**src/rtl/latch_bank_scan_reader.sv**
```systemverilog
`default_nettype none
// ============================================================================
// Module      : latch_bank_scan_reader
// Description : Bank of DEPTH level-sensitive latch entries with a clocked
//               read-out sequencer. A start request snapshots the entries
//               one at a time into a register. Each snapshot is streamed over
//               a valid/ready interface together with its index.
// Revision    : 1.0 - initial release
// ----------------------------------------------------------------------------
// Parameters  : WIDTH  bits per latch entry
//               DEPTH  number of entries (>= 2)
// Ports       : clk        clock, rising edge
//               rst        synchronous active-high reset; also clears the
//                          latch bank while held high (level)
//               wr_en      write enable, makes the selected latch transparent
//               wr_addr    entry selected while wr_en is high
//               wr_data    data passed through to the selected entry
//               start      one-cycle request to scan the bank
//               out_valid  out_data/out_idx valid
//               out_ready  consumer accepts when valid & ready at an edge
//               out_data   registered snapshot of bank[out_idx]
//               out_idx    entry index of out_data
//               busy       scan in progress
//               done       one-cycle pulse after the last entry is accepted
//               out_parity XOR of out_data, present only when the macro
//                          LATCH_BANK_PARITY_EN is defined
// ============================================================================
module latch_bank_scan_reader #(
  parameter int WIDTH = 4,
  parameter int DEPTH = 4,
  localparam int AW   = $clog2(DEPTH)
) (
  input  logic             clk,
  input  logic             rst,
  input  logic             wr_en,
  input  logic [AW-1:0]    wr_addr,
  input  logic [WIDTH-1:0] wr_data,
  input  logic             start,
  output logic             out_valid,
  input  logic             out_ready,
  output logic [WIDTH-1:0] out_data,
  output logic [AW-1:0]    out_idx,
  output logic             busy,
  output logic             done
`ifdef LATCH_BANK_PARITY_EN
  ,
  output logic             out_parity
`endif
);

  typedef enum logic [0:0] {
    IDLE = 1'b0,
    SEND = 1'b1
  } state_t;

  // --------------------------------------------------------------------------
  // Latch bank. The reset level overrides any write. An address at or above
  // DEPTH matches no entry, so nothing is written.
  // --------------------------------------------------------------------------
  logic [WIDTH-1:0] bank [DEPTH];

  for (genvar i = 0; i < DEPTH; i++) begin : g_bank
    logic [WIDTH-1:0] entry;

    always_latch begin
      if (rst) begin
        entry <= '0;
      end else if (wr_en && (wr_addr == AW'(i))) begin
        entry <= wr_data;
      end
    end

    assign bank[i] = entry;
  end

  // --------------------------------------------------------------------------
  // Read-out sequencer
  // --------------------------------------------------------------------------
  state_t           r_state;
  state_t           w_state;
  logic             r_valid;
  logic             w_valid;
  logic [WIDTH-1:0] r_data;
  logic [WIDTH-1:0] w_data;
  logic [AW-1:0]    r_idx;
  logic [AW-1:0]    w_idx;
  logic             r_done;
  logic             w_done;
  logic [AW-1:0]    w_next_idx;
  logic [AW-1:0]    w_load_idx;
  logic [WIDTH-1:0] w_load_entry;

  // One read port serves both load cases: entry 0 when a scan starts, and
  // the following entry when an accept advances the scan.
  assign w_next_idx   = r_idx + AW'(1);
  assign w_load_idx   = (r_state == IDLE) ? '0 : w_next_idx;
  assign w_load_entry = bank[w_load_idx];

  always_comb begin
    w_state = r_state;
    w_valid = r_valid;
    w_data  = r_data;
    w_idx   = r_idx;
    w_done  = 1'b0;
    case (r_state)
      IDLE: begin
        if (start) begin
          w_data  = w_load_entry;
          w_idx   = '0;
          w_valid = 1'b1;
          w_state = SEND;
        end
      end
      SEND: begin
        if (r_valid && out_ready) begin
          if (r_idx == AW'(DEPTH - 1)) begin
            w_valid = 1'b0;
            w_done  = 1'b1;
            w_state = IDLE;
          end else begin
            w_idx  = w_next_idx;
            w_data = w_load_entry;
          end
        end
      end
      default: w_state = IDLE;
    endcase
  end

  always_ff @(posedge clk) begin
    if (rst) begin
      r_state <= IDLE;
      r_valid <= 1'b0;
      r_data  <= '0;
      r_idx   <= '0;
      r_done  <= 1'b0;
    end else begin
      r_state <= w_state;
      r_valid <= w_valid;
      r_data  <= w_data;
      r_idx   <= w_idx;
      r_done  <= w_done;
    end
  end

  assign out_valid = r_valid;
  assign out_data  = r_data;
  assign out_idx   = r_idx;
  assign done      = r_done;
  assign busy      = (r_state == SEND);

`ifdef LATCH_BANK_PARITY_EN
  // Parity register follows out_data: it changes only on the same loads.
  logic r_parity;

  always_ff @(posedge clk) begin
    if (rst) begin
      r_parity <= 1'b0;
    end else if (w_data != r_data || w_idx != r_idx || (w_valid && !r_valid)) begin
      r_parity <= ^w_data;
    end
  end

  assign out_parity = r_parity;
`endif

endmodule
`default_nettype wire

```
**config.mk**
```make
export PLATFORM = ihp-sg13g2
export DESIGN_NAME = latch_bank_scan_reader
export DESIGN_NICKNAME = d
export VERILOG_FILES = /design/src/rtl/latch_bank_scan_reader.sv
export SDC_FILE = /design/constraint.sdc
export NUM_CORES = 1
export LEC_CHECK = 0
export BUFFER_PORTS_ARGS = -buffer_cell sg13g2_buf_2
export CAP_MARGIN = 10
export CORE_MARGIN = 18
export CORE_UTILIZATION = 41
export CTS_CLUSTER_DIAMETER = 80
export DETAILED_ROUTE_END_ITERATION = 10
export SKIP_LAST_GASP = 1
export SLEW_MARGIN = 20
export SYNTH_ARGS = -nofsm -noshare
export SYNTH_HDL_FRONTEND = slang
export SYNTH_SLANG_ARGS = --single-unit
```
**constraint.sdc**
```tcl
create_clock -name clk -period 1 [get_ports clk]
set_input_delay 0.2 -clock clk [delete_from_list [all_inputs] [get_ports clk]]
set_output_delay 0.2 -clock clk [all_outputs]
set_load 0.02 [all_outputs]
```
**ihp-sg13g2_excerpts/config.mk**
```make
# Excerpt of ihp-sg13g2/config.mk
# The design's config.mk overrides what is set with ?=.
export DONT_USE_CELLS += \
sg13g2_lgcp_1 \
sg13g2_sighold \
sg13g2_slgcp_1 \
sg13g2_dfrbp_2
export IO_PLACER_V ?= Metal2
export IO_PLACER_H ?= Metal3
export MIN_ROUTING_LAYER    ?= Metal2
export MAX_ROUTING_LAYER    ?= Metal5
```
**ihp-sg13g2_excerpts/tech.lef**
```lef
# Excerpt of ihp-sg13g2/lef/sg13g2_tech.lef
LAYER Metal1
  TYPE ROUTING ;
  DIRECTION HORIZONTAL ;
  PITCH 0.42 ;
  WIDTH 0.16 ;
END Metal1
LAYER Metal2
  TYPE ROUTING ;
  DIRECTION VERTICAL ;
  PITCH 0.48 ;
  WIDTH 0.20 ;
END Metal2
LAYER Metal3
  TYPE ROUTING ;
  DIRECTION HORIZONTAL ;
  PITCH 0.42 ;
  WIDTH 0.20 ;
END Metal3
LAYER Metal4
  TYPE ROUTING ;
  DIRECTION VERTICAL ;
  PITCH 0.48 ;
  WIDTH 0.20 ;
END Metal4
LAYER Metal5
  TYPE ROUTING ;
  DIRECTION HORIZONTAL ;
  PITCH 0.42 ;
  WIDTH 0.20 ;
END Metal5
# Excerpt of ihp-sg13g2/lef/sg13g2_stdcell.lef
SITE CoreSite
  CLASS CORE ;
  SIZE 0.48 BY 3.78 ;
END CoreSite
```
**ihp-sg13g2_excerpts/setRC.tcl**
```tcl
# Excerpt of ihp-sg13g2/setRC.tcl
# Resistance in kohm and capacitance in pF, per um of wire. Final timing uses extracted values instead.
set_layer_rc -layer Metal2 -resistance 2.53519E-03 -capacitance 1.69121E-04
set_layer_rc -layer Metal3 -resistance 1.54329E-03 -capacitance 1.82832E-04
set_layer_rc -layer Metal4 -resistance 6.31424E-04 -capacitance 1.66454E-04
set_layer_rc -layer Metal5 -resistance 6.84051E-04 -capacitance 8.57431E-05
set_wire_rc -signal -resistance 2.07259E-03 -capacitance 1.73072E-04
set_wire_rc -clock -resistance 2.48603E-03 -capacitance 1.44812E-04
```
**ihp-sg13g2_excerpts/cells.lib**
```liberty
/* Parts of the Liberty data used for synthesis and timing (excerpt, values as in the source).
   Cells: for some kinds of gate, the type with the most instances after synthesis (run 1). The
   tables are samples, cut to their first index points. Other cells, attributes and tables are
   omitted. */
/* ihp-sg13g2/lib/sg13g2_stdcell_typ_1p20V_25C.lib */
library (sg13g2_stdcell_typ_1p20V_25C) {
  delay_model : table_lookup;
  capacitive_load_unit (1,pf);
  leakage_power_unit : "1pW";
  time_unit : "1ns";
  voltage_unit : "1V";
  input_threshold_pct_fall : 50;
  input_threshold_pct_rise : 50;
  nom_temperature : 25;
  nom_voltage : 1.2;
  output_threshold_pct_fall : 50;
  output_threshold_pct_rise : 50;
  slew_lower_threshold_pct_fall : 20;
  slew_lower_threshold_pct_rise : 20;
  slew_upper_threshold_pct_fall : 80;
  slew_upper_threshold_pct_rise : 80;
  operating_conditions (sg13g2_stdcell_typ_1p20V_25C) {
    process : 1;
    temperature : 25;
    voltage : 1.2;
  }
  power_lut_template (passive_POWER_7x1ds1) {
    variable_1 : input_transition_time;
  }
  cell (sg13g2_dfrbpq_1) {
    area : 48.9888;
    cell_leakage_power : 510.516;
    pin (Q) {
      direction : "output";
      function : "IQ";
      max_capacitance : 0.3;
    }
    pin (CLK) {
      direction : "input";
      capacitance : 0.00276968;
    }
    pin (D) {
      direction : "input";
      capacitance : 0.00141962;
    }
    pin (RESET_B) {
      direction : "input";
      capacitance : 0.00508666;
    }
    ff (IQ,IQN) {
      clear : "RESET_B'";
      clocked_on : "CLK";
      next_state : "D";
    }
  }
  cell (sg13g2_dlhq_1) {
    area : 30.8448;
    cell_leakage_power : 368.537;
    pin (Q) {
      direction : "output";
      function : "IQ";
      max_capacitance : 0.3;
    }
    pin (D) {
      direction : "input";
      capacitance : 0.00228262;
    }
    pin (GATE) {
      direction : "input";
      capacitance : 0.00228336;
      internal_power () {
        rise_power (passive_POWER_7x1ds1) {
          index_1 ("0.0186, 0.0966, 0.174");
          values ( \
            "0.00832806, 0.00804969, 0.00801957" \
          );
        }
      }
    }
    latch (IQ,IQN) {
      data_in : "D";
      enable : "GATE";
    }
  }
  cell (sg13g2_nand2_1) {
    area : 7.2576;
    cell_leakage_power : 81.2456;
    pin (Y) {
      direction : "output";
      function : "!(A*B)";
      max_capacitance : 0.3;
    }
    pin (A) {
      direction : "input";
      capacitance : 0.00288593;
    }
    pin (B) {
      direction : "input";
      capacitance : 0.00297812;
    }
  }
  cell (sg13g2_o21ai_1) {
    area : 9.072;
    cell_leakage_power : 126.64;
    pin (Y) {
      direction : "output";
      function : "!((A1+A2)*B1)";
      max_capacitance : 0.3;
    }
    pin (A1) {
      direction : "input";
      capacitance : 0.00337155;
    }
    pin (A2) {
      direction : "input";
      capacitance : 0.0033406;
    }
    pin (B1) {
      direction : "input";
      capacitance : 0.00320963;
    }
  }
}
```
# ---- Cells and area after synthesis (run 1), for the excerpt's cell types
# lib_cell n total_area_um2
set synth_cells_by_type {}
lappend synth_cells_by_type {dlhq_1 16 493.5}
lappend synth_cells_by_type {dfrbpq_1 9 440.9}
lappend synth_cells_by_type {o21ai_1 9 81.6}
lappend synth_cells_by_type {nand2_1 9 65.3}
lappend synth_cells_by_type {{types not in the excerpt (17)} 48 547.8}
lappend synth_cells_by_type {total 91 1629.2}

==> flow_summary.json, run 1 <==
{
  "first_global_vias": 666,
  "clock_tree.buffer_depth": 2,
  "netlist-cell-type-count": 21,
  "drt_pre_antenna_iters": 3,
  "cts-buffers-inserted": 3,
  "clkSlewWorstSetupHoldPaths_ns": 0.05,
  "seq_power_share_pct": 69.6,
  "max_freq_mhz": 1120,
  "worstPathCellList": "and3_2, a21oi_2, buf_1, a221oi_1",
  "die_width_um": 99.0,
  "internal_power_uw": 672,
  "globalRoute.totalOverflow": 0,
  "cp_max_fo": 8,
  "cell_count_after_synthesis": 91,
  "grt_antenna_before_repair": 0,
  "grtUsageTotal_pct": 3.86,
  "synthesis.area_per_instance_um2": 17.9,
  "max_stage_delay_ns": 0.21,
  "fin_tns_setup_ns": 0,
  "fanout_violations": 0,
  "setup_repair_after_global_routing_missed_its_margin": "no",
  "post-route-period-util_pct": 89.4,
  "worstSetupStartpointType": "flop",
  "fraction_of_final_layout_cells_with_drive_strength_greater_than_1_pct": 23.0,
  "final_net_count": 138,
  "powerDensity_mw_per_mm2": 445,
  "maxCapViolCount": 0,
  "postRouteAntennaNets": 0,
  "post-synth-top-count-cell": "dlhq_1",
  "clkLatencyLatePin_ns": 0.15,
  "power_leakage_uw": 0.128,
  "multi_input_area_um2": 546,
  "fin_worst_hold_slack_ns": 0.244,
  "critical-path-slowest-cell": "dfrbpq_1",
  "yosysWarningCount": 1,
  "clock_tree.htree_level_count": 1,
  "period_minus_slack_ns": 0.894,
  "fin_skew_ns": 0.000321,
  "drt_drc_violations_left": 0,
  "synth_top_cell_area_share_pct": 30.3,
  "dieArea_mm2": 0.00981,
  "synth.top_cells.by_count": "16 x dlhq_1, 9 x dfrbpq_1, 9 x nand2_1, 9 x o21ai_1",
  "grt_first_pass_wirelength_um": 4120,
  "drt-wirelength-per-cell_um": 19.1,
  "timing_hold_violations_final": 0,
  "largest_net_degree_at_the_start_of_global_routing": 9,
  "vert_die_dim_um": 99.0,
  "detailroute.via_count": 628,
  "rows": 16,
  "worst_slew_pin_slew_ns": 0.208,
  "portBuffers": 19,
  "iter_0_drt_violations": 28,
  "worstPathRequired_ns": 1.01,
  "dp_hpwl_um": 2050,
  "fp.coreArea_mm2": 0.00377,
  "peak_supply_drop_v": 0.000909,
  "vias_per_cell": 4.98,
  "fillerInstances": 227,
  "yosys-top-cells-area": "dlhq_1 30%, dfrbpq_1 27%, o21ai_1 5.0%",
  "ports_placed_on_the_boundary": 20,
  "taps": 0,
  "start_util_pct": 43.2,
  "synth_top_cell_by_area": "dlhq_1",
  "synth_seq_cells": 25,
  "clock_tree.root_cell": "buf_2",
  "p_sw_share_pct": 18.4,
  "tightest_hold_check_type": "primary input to flop",
  "syn_to_final_growth_pct": 13.7,
  "part_of_the_total_power_dissipated_in_the_clock_network_pct": 16.7,
  "synth_flop_cell": "dlhq_1",
  "worst-path-buf-inv": 1,
  "outcome": "finished, final reports clean",
  "n_antenna_cell": 0,
  "timing.setup.critical_path_class": "flop to flop",
  "netlist_area_mm2": 0.00163,
  "endpoints_left_unconstrained": 16,
  "place.gp.congestion": 0.470,
  "arrival_ns": 0.90,
  "count_of_unclocked_register_or_latch_pins": 16,
  "slew-limit-headroom_pct": 91.7,
  "path_delay_family": "compound AO/OA/AOI/OAI gates",
  "critPathCaptureType": "flop",
  "tritoncts": "built",
  "power_switching_uw": 152,
  "finalMaxSlewViolations": 0,
  "seq_area_um2": 936,
  "finalWirelength_um": 2410,
  "setup-violations-final": 0,
  "combinational_power_share_pct": 13.8
}
## sequential cells by signal, summed over array words and instances, names as in the netlist
register and flops:
out_idx 2, busy 1, out_valid 1, bank 16, out_data 4, done 1
## area by class of cell
cell class                 count  share of cell area [%]
tie                            9                    3.53
clock inverter                 1                   0.294
clock buffer                   3                    1.47
sequential                    25                    50.5
timing repair buffer          27                    12.6
inverter                       7                    2.06
multi-input combinational     54                    29.5
## worst min-delay path: stages
cell and delay, ns:
buf_2 0.06, o21ai_1 0.08, nor2b_1 0.03
## power by group through the flow
stage               logic [µW]  registers (µW)  clock network (µW)
floorplan                 56.3             592                   0
finish                     113             574                 137
CTS                        114             573                 142
global route               130             576                 158
detailed placement         114             581                   0
global placement           111             580                   0
## placed cells by master, fill, tap and decap left out
cell type | netlist | final
nand2_2 | 1 | 1
mux2_1 | 4 | 4
nor2b_1 | 7 | 7
nand2_1 | 9 | 9
a21oi_2 | 1 | 1
nand3_1 | 1 | 1
nor2_2 | 0 | 1
nand2b_1 | 1 | 1
nor2_1 | 4 | 3
inv_1 | 7 | 8
tiehi | 1 | 9
buf_1 | 0 | 6
and3_2 | 1 | 1
o21ai_1 | 9 | 9
dlhq_1 | 16 | 16
buf_2 | 0 | 24
dfrbpq_2 | 0 | 1
a21oi_1 | 7 | 7
dfrbpq_1 | 9 | 8
a221oi_1 | 4 | 4
nor3_1 | 1 | 1
a22oi_1 | 4 | 4
## timing repair
item | CTS | global route
setup buffers | 0 | 0
hold buffers | 0 | 0
endpoints found under the setup margin | 0 | 4
endpoints found under the hold margin | 0 | 0
gates resized for setup | 0 | 3
## final timing paths
path                                          startpoint                        to  slack, ns  cells past startpoint
worst max register to register    out_valid$_SDFFE_PP0P_  out_data[0]$_SDFFE_PP0P_       0.11                      4
worst min-delay path                               start           busy$_SDFF_PP0_       0.24                      3
worst max-delay path              out_valid$_SDFFE_PP0P_  out_data[0]$_SDFFE_PP0P_       0.11                      4
worst min register to register  out_data[2]$_SDFFE_PP0P_  out_data[2]$_SDFFE_PP0P_       0.31                      2
## stage by stage
stage | worst slack (ns) | instance area, µm² | std cells | power (µW) | utilization [%]
floorplan | 0.124 | 1690 | 99 | 648 | -
global placement | 0.0960 | 1810 | 122 | 691 | 48.0
detailed placement | 0.0529 | 1810 | 122 | 695 | 48.0
CTS | 0.0493 | 1850 | 126 | 829 | 48.9
global route | 0.00440 | 1850 | 126 | 864 | 49.1
finish | 0.106 | 1850 | 126 | 824 | 49.1
## routing by layer
layer   track usage, %  vias to the layer above  wire length [µm]
Metal1               -                      375                 -
Metal2            10.8                      251              1470
Metal3            5.33                        2               943
Metal4               0                        0                 3
Metal5               0                        -                 0
## cell families after synthesis
logic type | count (synthesis) | synth area share, %
and+or+nand+nor | 25 | 12.8
buffers and inverters | 11 | 8.91
DFF | 9 | 27.1
latches | 16 | 30.3
AOI/OAI and AO/OA | 25 | 16.0
muxes | 4 | 4.45
other | 1 | 0.445
No activity file was read; power rests on OpenSTA's default activity.
==> run 2: changes to the inputs <==
--- a/config.mk
+++ b/config.mk
@@ -7,12 +7,11 @@
 export LEC_CHECK = 0
 export BUFFER_PORTS_ARGS = -buffer_cell sg13g2_buf_2
 export CAP_MARGIN = 10
-export CORE_MARGIN = 18
+export CORE_MARGIN = 17
 export CORE_UTILIZATION = 41
 export CTS_CLUSTER_DIAMETER = 80
 export DETAILED_ROUTE_END_ITERATION = 10
 export SKIP_LAST_GASP = 1
-export SLEW_MARGIN = 20
 export SYNTH_ARGS = -nofsm -noshare
 export SYNTH_HDL_FRONTEND = slang
 export SYNTH_SLANG_ARGS = --single-unit
==> flow_summary.json, run 2 (synthesis gave the netlist of run 1 again) <==
{
  "outcome": "finished, final reports clean",
  "first_element_of_the_critical_path": "out_idx[0]$_SDFFE_PP0P_",
  "metal3RoutedLength_um": 1050,
  "worst_slew_pin_slew_ns": 0.216,
  "worstPathRequired_ns": 1.01,
  "tightest_hold_check_type": "primary input to flop",
  "grt_first_pass_wirelength_um": 4270,
  "fin_skew_ns": 0.000281,
  "ports_placed_on_the_boundary": 20,
  "drt_drc_violations_left": 0,
  "max_freq_mhz": 1130,
  "largest_register_ff_count": 16,
  "setup_repair_after_global_routing_missed_its_margin": "no",
  "cp_max_fo": 8,
  "finalMaxSlewViolations": 0,
  "r2r-start": "out_idx[0]$_SDFFE_PP0P_",
  "fp.coreArea_mm2": 0.00377,
  "postCtsSetupRepairBufs": 0,
  "internal_power_uw": 673,
  "count_of_unclocked_register_or_latch_pins": 16,
  "syn_to_final_growth_pct": 14.6,
  "clkSlewWorstSetupHoldPaths_ns": 0.05,
  "iter_0_drt_violations": 23,
  "dp_hpwl_um": 2150,
  "clock_tree.root_cell": "buf_2",
  "ctsHoldBuffers": 0,
  "first_global_vias": 718,
  "peak_supply_drop_v": 0.00500,
  "post-route-period-util_pct": 88.2,
  "grt_antenna_before_repair": 0,
  "timing_hold_violations_final": 0,
  "detailroute.via_count": 683,
  "drt_pre_antenna_iters": 5,
  "final_design_area_no_fill_mm2": 0.00187,
  "power_switching_uw": 156,
  "final_net_count": 140,
  "vert_die_dim_um": 97.0,
  "placed_area_mm2": 0.00183,
  "wl_metal4_um": 42,
  "maxCapViolCount": 0,
  "start_util_pct": 43.2,
  "fraction_of_final_layout_cells_with_drive_strength_greater_than_1_pct": 22.7,
  "ctsResizeCount": 0,
  "tritoncts": "built",
  "powerDensity_mw_per_mm2": 444,
  "part_of_the_total_power_dissipated_in_the_clock_network_pct": 16.9,
  "clock_tree.htree_level_count": 1,
  "endpoints_left_unconstrained": 16,
  "n_antenna_cell": 0,
  "period_minus_slack_ns": 0.882,
  "combinational_power_share_pct": 14.0,
  "timing.setup.critical_path_class": "flop to flop",
  "finalWirelength_um": 2520,
  "r2r-end": "out_data[2]$_SDFFE_PP0P_",
  "layout.cells.most_common": "buf_2",
  "p_sw_share_pct": 18.9,
  "fillerInstances": 236,
  "taps": 0,
  "postRouteAntennaNets": 0,
  "cts-buffers-inserted": 3,
  "vias_per_cell": 5.34,
  "fin_tns_setup_ns": 0,
  "r2r.worst_path.cells": 4,
  "largest_net_degree_at_the_start_of_global_routing": 9,
  "mostFrequentLayoutCells": "24 x buf_2, 16 x dlhq_1, 9 x nand2_1, 9 x o21ai_1, 9 x tiehi",
  "clkLatencyLatePin_ns": 0.15,
  "arrival_ns": 0.90,
  "cp-endpoint": "out_data[2]$_SDFFE_PP0P_",
  "setup.reg_to_reg.worst_slack_ns": 0.12,
  "dieArea_mm2": 0.00942,
  "wl_metal2_um": 1420,
  "drt-wirelength-per-cell_um": 19.7,
  "setup-violations-final": 0,
  "seq_power_share_pct": 69.2,
  "die_width_um": 97.0,
  "portBuffers": 19,
  "globalRoute.totalOverflow": 0,
  "power_leakage_uw": 0.126,
  "place.gp.congestion": 0.493,
  "fanout_violations": 0,
  "grtUsageTotal_pct": 4.17,
  "worstSetupStartpointType": "flop",
  "rows": 16,
  "slew-limit-headroom_pct": 91.4,
  "critPathCaptureType": "flop",
  "clock_tree.buffer_depth": 2
}
## run 2: cell types whose count changed in the layout (fill, tap and decap cells not counted)
cell,delta
buf_1,+2
## run 2: worst max-delay path, stage by stage (launching register included)
cell and delay [ns]:
dfrbpq_1 0.29, nand2_2 0.09, a21oi_2 0.15, a21oi_1 0.07
a221oi_1 0.15
## run 2: worst min-delay path by stage
stage,start,to,cells past startpoint
after CTS,rst,out_valid$_SDFFE_PP0P_,2
after floorplan,rst,out_data[2]$_SDFFE_PP0P_,1
final,rst,out_valid$_SDFFE_PP0P_,2
after detailed placement,out_data[3]$_SDFFE_PP0P_,out_data[3]$_SDFFE_PP0P_,2
after global placement,out_data[2]$_SDFFE_PP0P_,out_data[2]$_SDFFE_PP0P_,2
after global routing,rst,out_valid$_SDFFE_PP0P_,2
## run 2: through the flow
| stage | total power (µW) | worst slack, ns | hold slack, ns | util, % | cells |
|---|---|---|---|---|---|
| finish | 829 | 0.118 | 0.168 | 49.5 | 128 |
| global route | 870 | 0.0106 | 0.160 | 49.5 | 128 |
| CTS | 837 | 0.0615 | 0.160 | 49.3 | 128 |
| detailed placement | 697 | 0.0691 | 0.309 | 48.4 | 124 |
| global placement | 692 | 0.109 | 0.298 | 48.4 | 124 |
| floorplan | 648 | 0.124 | 0.256 | - | 99 |
## run 2: per-layer routing
metal / part of all wire [%] / GRT usage (%)
Metal3: 42 / 6.00
Metal5: 0.16 / 0
Metal4: 1.7 / 0
Metal2: 56 / 11.4
## run 2: final cells by class
type / count / area (µm²) / share of cell area, %
inverter: 7 / 38.1 / 2.04
sequential: 25 / 936 / 50.1
multi-input combinational: 54 / 546 / 29.3
timing repair buffer: 29 / 249 / 13.3
clock buffer: 3 / 27.2 / 1.46
clock inverter: 1 / 5.44 / 0.292
tie: 9 / 65.3 / 3.50
## run 2: power by group through the flow
stage	combinational, µW	clock (µW)	sequential [µW]
global route	131	164	575
CTS	116	148	573
global placement	111	0	580
finish	116	140	574
floorplan	56.3	0	592
detailed placement	116	0	581
==> run 3: changes to the inputs <==
--- a/config.mk
+++ b/config.mk
@@ -7,7 +7,7 @@
 export LEC_CHECK = 0
 export BUFFER_PORTS_ARGS = -buffer_cell sg13g2_buf_2
 export CAP_MARGIN = 10
-export CORE_MARGIN = 17
+export CORE_MARGIN = 20
 export CORE_UTILIZATION = 41
 export CTS_CLUSTER_DIAMETER = 80
 export DETAILED_ROUTE_END_ITERATION = 10
==> flow_summary.json, run 3 (synthesis gave the netlist of run 1 again) <==
{
  "outcome": "finished, final reports clean",
  "tritoncts": "built",
  "n_antenna_cell": 0,
  "clkLatencyLatePin_ns": 0.16,
  "period_minus_slack_ns": 0.885,
  "max_freq_mhz": 1130,
  "dp_hpwl_um": 2140,
  "placed_area_mm2": 0.00182,
  "place.gp.congestion": 0.520,
  "hold-path-endpoint": "busy$_SDFF_PP0_",
  "clkSlewWorstSetupHoldPaths_ns": 0.05,
  "globalRoute.totalOverflow": 0,
  "final_design_area_no_fill_mm2": 0.00187,
  "fanout_violations": 0,
  "dieArea_mm2": 0.0106,
  "timing.setup.critical_path_class": "flop to flop",
  "finalMaxSlewViolations": 0,
  "die_width_um": 103,
  "first_global_vias": 748,
  "fin_tns_setup_ns": 0,
  "cp_max_fo": 6,
  "drt-wirelength-per-cell_um": 20.0,
  "powerDensity_mw_per_mm2": 443,
  "r2r-end": "out_data[0]$_SDFFE_PP0P_",
  "count_of_unclocked_register_or_latch_pins": 16,
  "arrival_ns": 0.90,
  "grtUsageTotal_pct": 3.54,
  "detailroute.via_count": 679,
  "numPlacedInstances": 121,
  "grt_antenna_before_repair": 0,
  "first_element_of_the_critical_path": "out_valid$_SDFFE_PP0P_",
  "endpoints_left_unconstrained": 16,
  "worst_slew_pin_slew_ns": 0.226,
  "rows": 15,
  "maxCapViolCount": 0,
  "largest_register_ff_count": 16,
  "vias_per_cell": 5.39,
  "power_leakage_uw": 0.114,
  "portBuffers": 19,
  "worstPathRequired_ns": 1.02,
  "timing_hold_violations_final": 0,
  "ports_placed_on_the_boundary": 20,
  "clock_tree.htree_level_count": 1,
  "iter_0_drt_violations": 30,
  "setup.reg_to_reg.worst_slack_ns": 0.12,
  "syn_to_final_growth_pct": 14.6,
  "taps": 0,
  "setup-violations-final": 0,
  "setup_repair_after_global_routing_missed_its_margin": "no",
  "post-route-util_pct": 52.4,
  "max_stage_delay_ns": 0.21,
  "drt_drc_violations_left": 0,
  "post-route-worst-setup-slack_ns": 0.115,
  "layout.cells.most_common": "buf_2",
  "largest_net_degree_at_the_start_of_global_routing": 9,
  "hold_path_depth": 3,
  "finalWirelength_um": 2530,
  "postRouteAntennaNets": 0,
  "slew-limit-headroom_pct": 91.0,
  "final_net_count": 138,
  "drt_pre_antenna_iters": 4,
  "vert_die_dim_um": 103,
  "worstSetupStartpointType": "flop",
  "mostFrequentLayoutCells": "24 x buf_2, 16 x dlhq_1, 9 x nand2_1, 9 x o21ai_1, 9 x tiehi",
  "grt_first_pass_wirelength_um": 4240,
  "pre_cts_setup_slack_ns": 0.0366,
  "clock_tree.root_cell": "buf_2",
  "timing.hold.worst.start": "start",
  "critPathCaptureType": "flop",
  "r2r.worst_path.cells": 4,
  "fin_skew_ns": 0.000869,
  "cts-buffers-inserted": 3,
  "tightest_hold_check_type": "primary input to flop",
  "clock_tree.buffer_depth": 2,
  "peak_supply_drop_v": 0.000786,
  "fp.coreArea_mm2": 0.00357,
  "fraction_of_final_layout_cells_with_drive_strength_greater_than_1_pct": 23.8,
  "post-route-period-util_pct": 88.5,
  "r2r-start": "out_valid$_SDFFE_PP0P_",
  "worstPathCellList": "and3_2, a21oi_2, buf_1, a221oi_1",
  "critical-path-slowest-cell": "dfrbpq_1",
  "layoutNonFillerInstCount": 126,
  "start_util_pct": 45.7
}
[run 3: cell types whose count changed in the layout (fill, tap and decap cells not counted)]
cell	before	now
buf_1	8	5
buf_8	0	1
dfrbpq_1	8	7
dfrbpq_2	1	2
nor2_1	3	4
nor2_2	1	0
[run 3: layout make-up]
class,instances,area (µm²)
Clock buffer,3,27.2
Multi-Input combinational cell,54,543
Inverter,7,38.1
Sequential cell,25,938
Tie cell,9,65.3
Fill cell,212,1700
Timing Repair Buffer,27,250
Clock inverter,1,5.44
[run 3: per-layer routing]
metal   vias to the layer above  global-route usage, %  wire (µm)
Metal1                      377                      -          -
Metal2                      290                   8.95       1310
Metal3                       12                   5.63       1170
Metal4                        0                      0         51
Metal5                        -                      0          0
[run 3: worst max-delay path: cells and delay by family (launching register included)]
family,cells,cell delay [ns]
AOI/OAI and AO/OA,2,0.25
buffers and inverters,1,0.12
DFF,1,0.21
and+or+nand+nor,1,0.16
[run 3: where the power goes]
group	internal (µW)	total, µW	switching (µW)
sequential	565	575	10.6
combinational	46.3	114	67.3
clock	62.5	139	75.9
[run 3: what timing repair did]
item,in CTS,in global routing
hold buffers,0,0
setup buffers,0,1
setup endpoints to repair,0,4
resized for setup,0,2
[run 3: stage by stage]
step	total power [µW]	hold slack, ns
after floorplan	648	0.256
after detailed placement	695	0.305
after global placement	692	0.297
after global routing	863	0.241
final	827	0.241
after CTS	831	0.235
[run 3: worst max-delay path by stage]
stage	depth (start not counted)	endpoint
2_1_floorplan	3	out_data[0]$_SDFFE_PP0P_
3_3_place_gp	5	out_data[0]$_SDFFE_PP0P_
3_5_place_dp	4	out_data[0]$_SDFFE_PP0P_
4_1_cts	4	out_data[0]$_SDFFE_PP0P_
5_1_grt	4	out_data[1]$_SDFFE_PP0P_
6_report	4	out_data[0]$_SDFFE_PP0P_
